<file path="src/rtl/vga_scan_ctrl.sv">
// vga_scan_ctrl -- raster scan controller for the 640x480@60 VGA output path.
//
// Produces the pixel coordinate (o_VGA_X/o_VGA_Y) that the visualizer renders.
// It then captures the visualizer's colour for that coordinate and presents it
// on the DAC pins together with sync and blank signals delayed to match.
//
// Ports:
//   i_clk, i_rst_n           clock, asynchronous active-low reset
//   i_pix_en                 pixel tick; all state advances only when 1
//   o_VGA_X, o_VGA_Y         live h/v counters (not pipelined)
//   i_VGA_R/G/B              renderer colour for o_VGA_X/Y, RGB_LAT ticks late
//   VGA_R/G/B                registered DAC colour, zero outside visible area
//   VGA_HS, VGA_VS           registered active-low syncs
//   VGA_BLANK_N              registered, 1 in the visible region
//   VGA_SYNC_N               tied 0
//   o_frame_start            1 while the outputs present (0,0) on a pixel tick
//
// Build option: define VGA_SCAN_TESTBARS_EN to ignore i_VGA_R/G/B and output
// eight 80-pixel-wide vertical colour bars instead.

module vga_scan_ctrl #(
  parameter int unsigned H_ACTIVE = 640,
  parameter int unsigned H_FP     = 16,
  parameter int unsigned H_SYNC   = 96,
  parameter int unsigned H_BP     = 48,
  parameter int unsigned V_ACTIVE = 480,
  parameter int unsigned V_FP     = 10,
  parameter int unsigned V_SYNC   = 2,
  parameter int unsigned V_BP     = 33,
  parameter int unsigned RGB_LAT  = 0
) (
  input  logic        i_clk,
  input  logic        i_rst_n,
  input  logic        i_pix_en,
  output logic [10:0] o_VGA_X,
  output logic [10:0] o_VGA_Y,
  input  logic [7:0]  i_VGA_R,
  input  logic [7:0]  i_VGA_G,
  input  logic [7:0]  i_VGA_B,
  output logic [7:0]  VGA_R,
  output logic [7:0]  VGA_G,
  output logic [7:0]  VGA_B,
  output logic        VGA_HS,
  output logic        VGA_VS,
  output logic        VGA_BLANK_N,
  output logic        VGA_SYNC_N,
  output logic        o_frame_start
);

  localparam int unsigned H_TOTAL = H_ACTIVE + H_FP + H_SYNC + H_BP;
  localparam int unsigned V_TOTAL = V_ACTIVE + V_FP + V_SYNC + V_BP;

  localparam logic [10:0] H_LAST   = 11'(H_TOTAL - 1);
  localparam logic [10:0] V_LAST   = 11'(V_TOTAL - 1);
  localparam logic [10:0] H_ACT    = 11'(H_ACTIVE);
  localparam logic [10:0] V_ACT    = 11'(V_ACTIVE);
  localparam logic [10:0] HS_FIRST = 11'(H_ACTIVE + H_FP);
  localparam logic [10:0] HS_LAST  = 11'(H_ACTIVE + H_FP + H_SYNC - 1);
  localparam logic [10:0] VS_FIRST = 11'(V_ACTIVE + V_FP);
  localparam logic [10:0] VS_LAST  = 11'(V_ACTIVE + V_FP + V_SYNC - 1);

  // Per-position status carried down the delay line.
  typedef struct packed {
    logic       active;
    logic       hs_n;
    logic       vs_n;
    logic       origin;   // position is (0,0): drives o_frame_start
`ifdef VGA_SCAN_TESTBARS_EN
    logic [2:0] bar;      // x/80, only meaningful while active
`endif
  } stat_t;

  logic [10:0] h_cnt_q, h_cnt_d;
  logic [10:0] v_cnt_q, v_cnt_d;
  stat_t       raw_st;
  stat_t       tap_st;
  stat_t       dl_q [RGB_LAT+1];
  logic [23:0] col_in;
  logic [23:0] rgb_d, rgb_q;

  // ---------------------------------------------------------------- counters
  always_comb begin
    h_cnt_d = h_cnt_q + 11'd1;
    v_cnt_d = v_cnt_q;
    if (h_cnt_q == H_LAST) begin
      h_cnt_d = '0;
      v_cnt_d = (v_cnt_q == V_LAST) ? '0 : v_cnt_q + 11'd1;
    end
  end

  always_ff @(posedge i_clk or negedge i_rst_n) begin
    if (!i_rst_n) begin
      h_cnt_q <= '0;
      v_cnt_q <= '0;
    end else if (i_pix_en) begin
      h_cnt_q <= h_cnt_d;
      v_cnt_q <= v_cnt_d;
    end
  end

  assign o_VGA_X = h_cnt_q;
  assign o_VGA_Y = v_cnt_q;

  // ------------------------------------------------------------ raw status
  always_comb begin
    raw_st        = '0;
    raw_st.active = (h_cnt_q < H_ACT) && (v_cnt_q < V_ACT);
    raw_st.hs_n   = !((h_cnt_q >= HS_FIRST) && (h_cnt_q <= HS_LAST));
    raw_st.vs_n   = !((v_cnt_q >= VS_FIRST) && (v_cnt_q <= VS_LAST));
    raw_st.origin = (h_cnt_q == '0) && (v_cnt_q == '0);
`ifdef VGA_SCAN_TESTBARS_EN
    raw_st.bar    = 3'(h_cnt_q / 11'd80);
`endif
  end

  // -------------------------------------------------------------- delay line
  // dl_q[RGB_LAT] is the output stage; it updates on the same edge as the
  // colour register, so both take their input from the stage just before it
  // (or straight from the counters when the renderer has no extra latency).
  always_ff @(posedge i_clk or negedge i_rst_n) begin
    if (!i_rst_n) begin
      for (int unsigned i = 0; i <= RGB_LAT; i++) begin
        dl_q[i]      <= '0;
        dl_q[i].hs_n <= 1'b1;
        dl_q[i].vs_n <= 1'b1;
      end
    end else if (i_pix_en) begin
      dl_q[0] <= raw_st;
      for (int unsigned i = 1; i <= RGB_LAT; i++) begin
        dl_q[i] <= dl_q[i-1];
      end
    end
  end

  if (RGB_LAT == 0) begin : g_tap_raw
    assign tap_st = raw_st;
  end else begin : g_tap_dly
    assign tap_st = dl_q[RGB_LAT-1];
  end

  // ------------------------------------------------------------ colour path
`ifdef VGA_SCAN_TESTBARS_EN
  // Bar order white, yellow, cyan, green, magenta, red, blue, black: each
  // channel is the inverse of one bit of the bar index.
  assign col_in = {{8{~tap_st.bar[1]}}, {8{~tap_st.bar[2]}}, {8{~tap_st.bar[0]}}};

  logic unused_rgb;
  assign unused_rgb = ^{i_VGA_R, i_VGA_G, i_VGA_B};
`else
  assign col_in = {i_VGA_R, i_VGA_G, i_VGA_B};
`endif

  always_comb begin
    rgb_d = '0;
    if (tap_st.active) rgb_d = col_in;
  end

  always_ff @(posedge i_clk or negedge i_rst_n) begin
    if (!i_rst_n) begin
      rgb_q <= '0;
    end else if (i_pix_en) begin
      rgb_q <= rgb_d;
    end
  end

  // ----------------------------------------------------------------- outputs
  assign VGA_R         = rgb_q[23:16];
  assign VGA_G         = rgb_q[15:8];
  assign VGA_B         = rgb_q[7:0];
  assign VGA_HS        = dl_q[RGB_LAT].hs_n;
  assign VGA_VS        = dl_q[RGB_LAT].vs_n;
  assign VGA_BLANK_N   = dl_q[RGB_LAT].active;
  assign VGA_SYNC_N    = 1'b0;
  // Gated by i_pix_en so the pulse lasts one i_clk cycle even when the
  // outputs hold (0,0) across several enable-low cycles.
  assign o_frame_start = i_pix_en & dl_q[RGB_LAT].origin;

endmodule
</file>
<file path="config.mk">
export PLATFORM = ihp-sg13g2
export DESIGN_NAME = vga_scan_ctrl
export DESIGN_NICKNAME = d
export VERILOG_FILES = /design/src/rtl/vga_scan_ctrl.sv
export SDC_FILE = /design/constraint.sdc
export NUM_CORES = 1
export LEC_CHECK = 0
export BUFFER_PORTS_ARGS = -buffer_cell sg13g2_buf_2
export CAP_MARGIN = 20
export CORE_ASPECT_RATIO = 2
export CORE_UTILIZATION = 30
export DETAILED_ROUTE_END_ITERATION = 7
export PLACE_DENSITY = 0.56
export SYNTH_ARGS = -nofsm -noshare
export SYNTH_HDL_FRONTEND = slang
export SYNTH_SLANG_ARGS = --single-unit
</file>
<file path="constraint.sdc">
create_clock -name i_clk -period 1.75 [get_ports i_clk]
set_clock_uncertainty 0.15 [all_clocks]
set_input_delay 0.0875 -clock i_clk [delete_from_list [all_inputs] [get_ports i_clk]]
set_output_delay 0.0875 -clock i_clk [all_outputs]
set_load 0.005 [all_outputs]
</file>
==> out/results.ini, run 1 <==
[status]
status=completed

[critical_path]
r2r_cells=5
end_kind=flip-flop
crit_path_max_fanout=7
worst_r2r_endpoint=o_VGA_Y[0]
r2r-start=o_VGA_X[10]
start_kind=flip-flop
worst-setup-path-type=flip-flop to flip-flop
required_ps=1660
arrival_ps=1350
rrSetupSlack_ps=320

[clocking]
cts-htree-levels=3
cts-resized-gates=0
clkTransAtPathRegs_ps=30
cts_tree=built
cts_sinks=50
clk_path_buf_depth=2
root_buffer=buf_8
post-cts-setup-buffers=0
numCtsBuffers=9
clk-insertion-delay-late_ps=180

[power]
power_leakage_nw=518
pwr_density_cell_nw_per_um2=480
ir_worst_vdd_uv=2630
finalPower_w=0.00264

[yosys]
synth_seq_cells=50
ys_warn_count=1
synth_top_area_share_pct=59.5
syn_avg_cell_area_um2=19.8
synth_area_um2=4120
syn_inst=208
yosysSeqAreaShare_pct=59.5
ys_top_cells_by_area=dfrbpq_1 59%, a21o_1 8.3%, nor2b_1 5.7%
synthDistinctLibCells=28
syn_nets=235
yosys.area.top_type=dfrbpq_1

[drt]
first_iter_violations=63
wl_metal3_um=3470
highest-signal-layer=Metal4
dr.pass1.iters=4
vias=1858
route.detailed.drc=0
final_antenna_net_count=0
wl_metal4_um=114
wl_metal2_um=5460
vias_per_cell=5.58
drt-total-wl_um=9040
drt-wirelength-per-cell_um=27.1

[final_layout]
diodes=0
drive_above_1_share_pct=26.4
multiInputGateArea_um2=1520
mostFrequentLayoutCells=76 x buf_2, 50 x dfrbpq_1, 27 x a21o_1, 26 x nor2b_1, 25 x dlygate4sd3_1
area_growth_pct=33.6
nFillCells=870
design_area_um2=5500
regArea_um2=2450
final_common_cell=buf_2
nNetsFinal=356
final_cells=333

[place]
placed_cells=293
postPlaceCellArea_um2=4850
place.gp.congestion=0.483
dpl.hpwl_um=6910
port_buffers=76
pre_cts_slack_ps=326

[global_route]
grt_util_all_layers_pct=5.44
grt_pass1_vias=1906
grt_max_degree=9
grt_overflow=0
antenna_found_initial=0
grt_pass1_wl_um=13600

[floorplanning]
die_y_um=201
initial_utilization_pct=30.7
ios=78
die_width_um=118
core_area_um2=13400
dieArea_um2=23600
taps=0
core.rowCount=43

[timing]
relSlewSlack_pct=88.2
slew_viol_final=0
drv_fanout=0
worst_pin_slew_ps=295
timing.final.crit_share_pct=82.0
rsz0062_at_grt=false
setup_ws_ps=315
setup_tns_ps=0
finalSetupViolations=0
min_period_ps=1430
clock.fmax_ghz=0.697
final_hold_viol_count=0

[worst_hold_path]
whs_path_depth=3
hp-class=input pin to flip-flop
min_from=i_pix_en
min_to=rgb_q[12]

[job]
maxCapViolations=0

report_power, final:
group / switching, W / internal [W] / total (W)
registers: 0.0000793 / 0.00164 / 0.00172
logic: 0.000112 / 0.000134 / 0.000246
clock network: 0.000289 / 0.000389 / 0.000678
total: 0.000480 / 0.00216 / 0.00264
state kept, by name, indices dropped and copies added, names as in the netlist:
register,count
rgb_q,24
VGA_VS,1
dl_q,1
o_VGA_X,11
VGA_BLANK_N,1
o_VGA_Y,11
VGA_HS,1
metrics by stage:
step / util (%) / hold slack, ps
after CTS: 41.0 / 15.3
final: 41.0 / 21.2
after global routing: 41.0 / 19.3
after detailed placement: 36.1 / 126
after floorplan: - / 34.5
after global placement: 36.1 / 126
cell families after synthesis:
family,synth area share (%)
AO/OA/AOI/OAI,10.6
XOR/XNOR,5.29
buffers and inverters,3.39
flip-flops,59.5
multiplexers,0.881
other,0.176
AND/OR/NAND/NOR,20.1
synth_stat cells, drive strengths merged:
library cell and number:
a21o 27, a21oi 2, a22oi 2, and2 5, and3 1, and4 2, buf 10, dfrbpq 50
inv 8, mux2 2, nand2 10, nand2b 1, nand3 7, nand4 6, nor2 6, nor2b 26
nor3 9, nor4 8, o21ai 6, or2 1, or3 1, or4 2, tielo 1, xnor2 10
xor2 5
critical path: stages, from the launching register on:
cell and delay, ps:
dfrbpq_1 250, or4_1 290, or4_1 300, buf_1 140, nor3_1 110, a21o_1 90
worst max path at each step:
stage,start,to,slack [ps]
after floorplan,o_VGA_X[1],o_VGA_Y[10],410
after global placement,o_VGA_X[10],o_VGA_Y[0],340
after detailed placement,o_VGA_X[10],o_VGA_Y[0],330
after CTS,o_VGA_X[10],o_VGA_Y[0],310
after global routing,o_VGA_X[10],o_VGA_Y[0],240
final,o_VGA_X[10],o_VGA_Y[0],320
layout make-up:
type	instances	area share, %
clock buffer	9	3.86
tie	1	0.132
sequential	50	44.5
clock inverter	6	0.594
inverter	8	0.792
multi-input combinational	139	27.6
timing repair buffer	120	22.5
metal layers:
layer	vias up	global-route usage, %
Metal4	0	0
Metal1	1010	-
Metal3	12	6.70
Metal2	836	16.4
Metal5	-	0
repair_timing:
item | in CTS | in global routing
hold buffers | 25 | 0
endpoints found under the setup margin | 0 | 0
endpoints found under the hold margin | 25 | 0
Power figures use the tool's default switching activity.
==> run 2: changes to the inputs <==
Clock period 1.75 ns to 1.45 ns, I/O delays scaled along.
==> out/results.ini, run 2 (same netlist as run 1, synthesis figures left out) <==
[status]
status=completed

[power]
p_sw_w=0.000583
power_frac_seq_pct=63.1
pwr-share-comb_pct=11.4
intPower_w=0.00263
sw_frac_of_total_pct=18.1
pwr_density_cell_nw_per_um2=573
power_leakage_nw=516
clock_power_share_pct=25.5
ir_worst_vdd_uv=3480
finalPower_w=0.00321

[global_route]
grt_pass1_wl_um=14400
antenna_found_initial=0
grt_pass1_vias=2070
grt_overflow=0
grt_util_all_layers_pct=5.73
grt_max_degree=9

[drt]
vias=1923
drt-wirelength-per-cell_um=27.1
route.detailed.drc=0
dr.pass1.iters=4
drt-total-wl_um=9390
first_iter_violations=54
vias_per_cell=5.56
final_antenna_net_count=0

[clocking]
cts_tree=built
clkTransAtPathRegs_ps=30
clk-insertion-delay-late_ps=180
cts_sinks=50
cts-htree-levels=3
numCtsBuffers=9
cts-resized-gates=0
clk_path_buf_depth=2
root_buffer=buf_8

[timing]
finalSetupViolations=0
setup_tns_ps=0
slew_viol_final=0
relSlewSlack_pct=88.8
rsz0062_at_grt=false
min_period_ps=1350
worst_pin_slew_ps=281
final_hold_viol_count=0
timing.final.crit_share_pct=92.8
drv_fanout=0
clock.fmax_ghz=0.743

[floorplanning]
taps=0
die_y_um=201
core.rowCount=43
initial_utilization_pct=30.7
ios=78
dieArea_um2=23600
die_width_um=118
core_area_um2=13400

[place]
place.gp.congestion=0.474
port_buffers=76
postPlaceCellArea_um2=4950
dpl.hpwl_um=7260

[final_layout]
nFillCells=858
design_area_um2=5600
final_common_cell=buf_2
largest_register_ffs=24
diodes=0
mostFrequentLayoutCells=78 x buf_2, 50 x dfrbpq_1, 30 x buf_1, 27 x a21o_1, 26 x nor2b_1
regArea_um2=2450
multiInputGateArea_um2=1520
drive_above_1_share_pct=26.0
nNetsFinal=369
area_growth_pct=36.0
top_register=rgb_q

[critical_path]
worst-setup-path-type=flip-flop to flip-flop
crit_path_max_fanout=7
start_kind=flip-flop
crit_top_cell=or4_1
path_cells=or4_1 > or4_1 > buf_1 > nor3_1 > a21o_1
slowest_delay_ps=300
required_ps=1360
cp_slowest_cell=or4_1
arrival_ps=1260
end_kind=flip-flop

[worst_hold_path]
hp-class=input pin to flip-flop

[job]
maxCapViolations=0

==> run 2: final timing paths <==
path | depth (start not counted) | endpoint | startpoint | slack [ps]
max | 5 | o_VGA_Y[0] | o_VGA_X[6] | 100
min | 4 | dl_q[0] | i_pix_en | 20
min reg2reg | 2 | dl_q[0] | dl_q[0] | 140
min in group asynchronous | 2 | dl_q[0] | i_rst_n | 340
max reg2reg | 5 | o_VGA_Y[0] | o_VGA_X[6] | 100
max in group asynchronous | 4 | rgb_q[19] | i_rst_n | 440
==> run 2: repair_timing <==
action	in CTS	in global routing
hold buffers	25	0
endpoints found under the hold margin	27	0
setup buffers	0	0
==> run 2: cell type report <==
class	count	area share [%]
Clock buffer	9	3.79
Multi-Input combinational cell	139	27.2
Tie cell	1	0.130
Inverter	8	0.778
Sequential cell	50	43.7
Clock inverter	6	0.583
Timing Repair Buffer	133	23.8
==> run 2: metrics by stage <==
stage	worst slack [ps]	instances	hold slack, ps	utilization, %
3_3_place_gp	117	306	111	36.9
3_5_place_dp	102	306	111	36.9
6_report	104	346	16.5	41.7
4_1_cts	93.6	346	10.8	41.7
5_1_grt	7.28	346	25.2	41.7
2_1_floorplan	111	208	19.5	-
==> run 2: critical path, delay by kind of cell (launching register included) <==
family / cells / cell delay, ps
AND/OR/NAND/NOR: 3 / 640
flip-flops: 1 / 230
AO/OA/AOI/OAI: 1 / 90
buffers and inverters: 1 / 140
==> run 2: per-layer routing <==
layer	global-route usage, %	wire [um]	vias up	share of wire [%]
Metal1	-	-	1032	-
Metal5	0	0	-	0
Metal2	16.7	5670	872	60
Metal4	0	105	0	1.1
Metal3	7.47	3610	19	38
==> run 2: power groups by stage <==
stage                     combinational [W]  clock (W)  sequential [W]
final                              0.000366   0.000818         0.00203
after global routing               0.000398   0.000896         0.00203
after CTS                          0.000370   0.000846         0.00203
after detailed placement           0.000326          0         0.00205
after global placement             0.000324          0         0.00204
after floorplan                    0.000104          0         0.00207
==> run 3: changes to the inputs <==
--- a/config.mk
+++ b/config.mk
@@ -9,7 +9,9 @@
 export CAP_MARGIN = 20
 export CORE_ASPECT_RATIO = 2
+export CORE_MARGIN = 30
 export CORE_UTILIZATION = 30
 export DETAILED_ROUTE_END_ITERATION = 7
 export PLACE_DENSITY = 0.56
+export SETUP_SLACK_MARGIN = 0.2
 export SYNTH_ARGS = -nofsm -noshare
 export SYNTH_HDL_FRONTEND = slang
==> constraint.sdc (replaced) <==
create_clock -name i_clk -period 1.45 [get_ports i_clk]
set_clock_uncertainty 0.15 [all_clocks]
set_input_delay 0.29 -clock i_clk [delete_from_list [all_inputs] [get_ports i_clk]]
set_output_delay 0.29 -clock i_clk [all_outputs]
set_load 0.005 [all_outputs]
==> out/results.ini, run 3 (same netlist as run 1, synthesis figures left out) <==
[power]
ir_worst_vdd_uv=3350
pwr_density_cell_nw_per_um2=595
p_sw_w=0.000590
sw_frac_of_total_pct=18.3
power_frac_seq_pct=62.6
power_leakage_nw=528
clock_power_share_pct=25.1
pwr-share-comb_pct=12.3
intPower_w=0.00263

[floorplanning]
die_y_um=226
die_width_um=143
initial_utilization_pct=30.7
core_area_um2=13400
taps=0
dieArea_um2=32200
ios=78
core.rowCount=43

[timing]
rsz0062_at_grt=true
slew_viol_final=0
timing.final.crit_share_pct=87.9
finalSetupViolations=0
worst_pin_slew_ps=203
setup_tns_ps=0
clock.fmax_ghz=0.785
relSlewSlack_pct=91.9
hold_ws_ps=150
final_hold_viol_count=0
drv_fanout=0
min_period_ps=1270

[drt]
final_antenna_net_count=0
vias_per_cell=5.76
route.detailed.drc=0
first_iter_violations=98
wl_metal3_um=4540
drt-wirelength-per-cell_um=30.6
drt-total-wl_um=10200
wl_metal4_um=148
vias=1919
wl_metal2_um=5500
dr.pass1.iters=4

[global_route]
grt_util_all_layers_pct=4.34
antenna_found_initial=0
grt_overflow=0
grt_pass1_vias=2015
grt_max_degree=9
grt_pass1_wl_um=14900

[clocking]
clkTransAtPathRegs_ps=30
root_buffer=buf_8
cts-htree-levels=3
clk_path_buf_depth=2
clk-insertion-delay-late_ps=180
numCtsBuffers=9
cts_tree=built
cts_sinks=50
hold_buffers=0

[final_layout]
utilization_pct=40.4
nFillCells=845
largest_register_ffs=24
top_register=rgb_q
area_growth_pct=31.6
final_common_cell=buf_2
drive_above_1_share_pct=33.0
mostFrequentLayoutCells=84 x buf_2, 47 x dfrbpq_1, 30 x buf_1, 27 x a21o_1, 26 x nor2b_1
final_cells=333
nNetsFinal=356
diodes=0

[critical_path]
rrSetupSlack_ps=180
worst-setup-path-type=flip-flop to flip-flop
required_ps=1350
end_kind=flip-flop
start_kind=flip-flop
crit_path_max_fanout=7
arrival_ps=1180

[place]
placed_cells=305
dpl.hpwl_um=8270
port_buffers=76
place.gp.congestion=0.530

[worst_hold_path]
hp-class=input pin to flip-flop

[job]
maxCapViolations=0

[status]
status=completed

-- run 3: cell types whose count changed in the layout (fill, tap and decap cells not counted), sizes merged --
cell         delta
buf            +12
dlygate4sd3    -25
-- run 3: layer usage --
layer | GRT usage (%) | vias to the layer above | part of all wire (%)
Metal1 | - | 1008 | -
Metal2 | 11.0 | 878 | 54
Metal3 | 6.71 | 33 | 45
Metal4 | 0 | 0 | 1.5
Metal5 | 0 | - | 0
-- run 3: power groups by stage --
| stage | registers (W) | clock network (W) | logic (W) |
|---|---|---|---|
| 5_1_grt | 0.00202 | 0.000883 | 0.000441 |
| 3_3_place_gp | 0.00204 | 0 | 0.000337 |
| 3_5_place_dp | 0.00204 | 0 | 0.000338 |
| 2_1_floorplan | 0.00207 | 0 | 0.000107 |
| 4_1_cts | 0.00203 | 0.000827 | 0.000342 |
| 6_report | 0.00202 | 0.000809 | 0.000395 |
-- run 3: critical path: stages (launching register included) --
cell      delay (ps)
dfrbpq_1         180
or4_1            260
or4_1            200
buf_4            110
nor4_2           140
xor2_1           120
-- run 3: stage by stage --
stage                     total power, W  area (um2)  worst slack (ps)
after floorplan                  0.00218        4140              44.8
after global placement           0.00238        4980              54.6
after detailed placement         0.00238        4980              23.1
after CTS                        0.00320        5280               168
after global routing             0.00335        5420               127
final                            0.00322        5420               175
-- run 3: path summary, 6_finish.rpt --
check	start	end	depth (start not counted)
setup reg to reg	o_VGA_X[6]	o_VGA_Y[10]	5
hold / removal	i_VGA_R[5]	rgb_q[21]	2
max in group asynchronous	i_rst_n	rgb_q[8]	3
min in group asynchronous	i_rst_n	o_VGA_Y[7]	1
hold reg to reg	dl_q[0]	dl_q[0]	2
setup / recovery	o_VGA_X[6]	o_VGA_Y[10]	5
-- run 3: final cells by class --
cell class,instances,area (um2),area share [%]
Sequential cell,50,2450,45.3
Timing Repair Buffer,120,1110,20.5
Multi-Input combinational cell,139,1550,28.7
Inverter,8,43.5,0.804
Tie cell,1,7.26,0.134
Clock buffer,9,212,3.92
Clock inverter,6,32.7,0.603
-- run 3: timing repair --
item	in CTS	in global routing
pin swaps	3	5
endpoints found under the setup margin	34	37
setup buffers	4	9
resized for setup	5	13
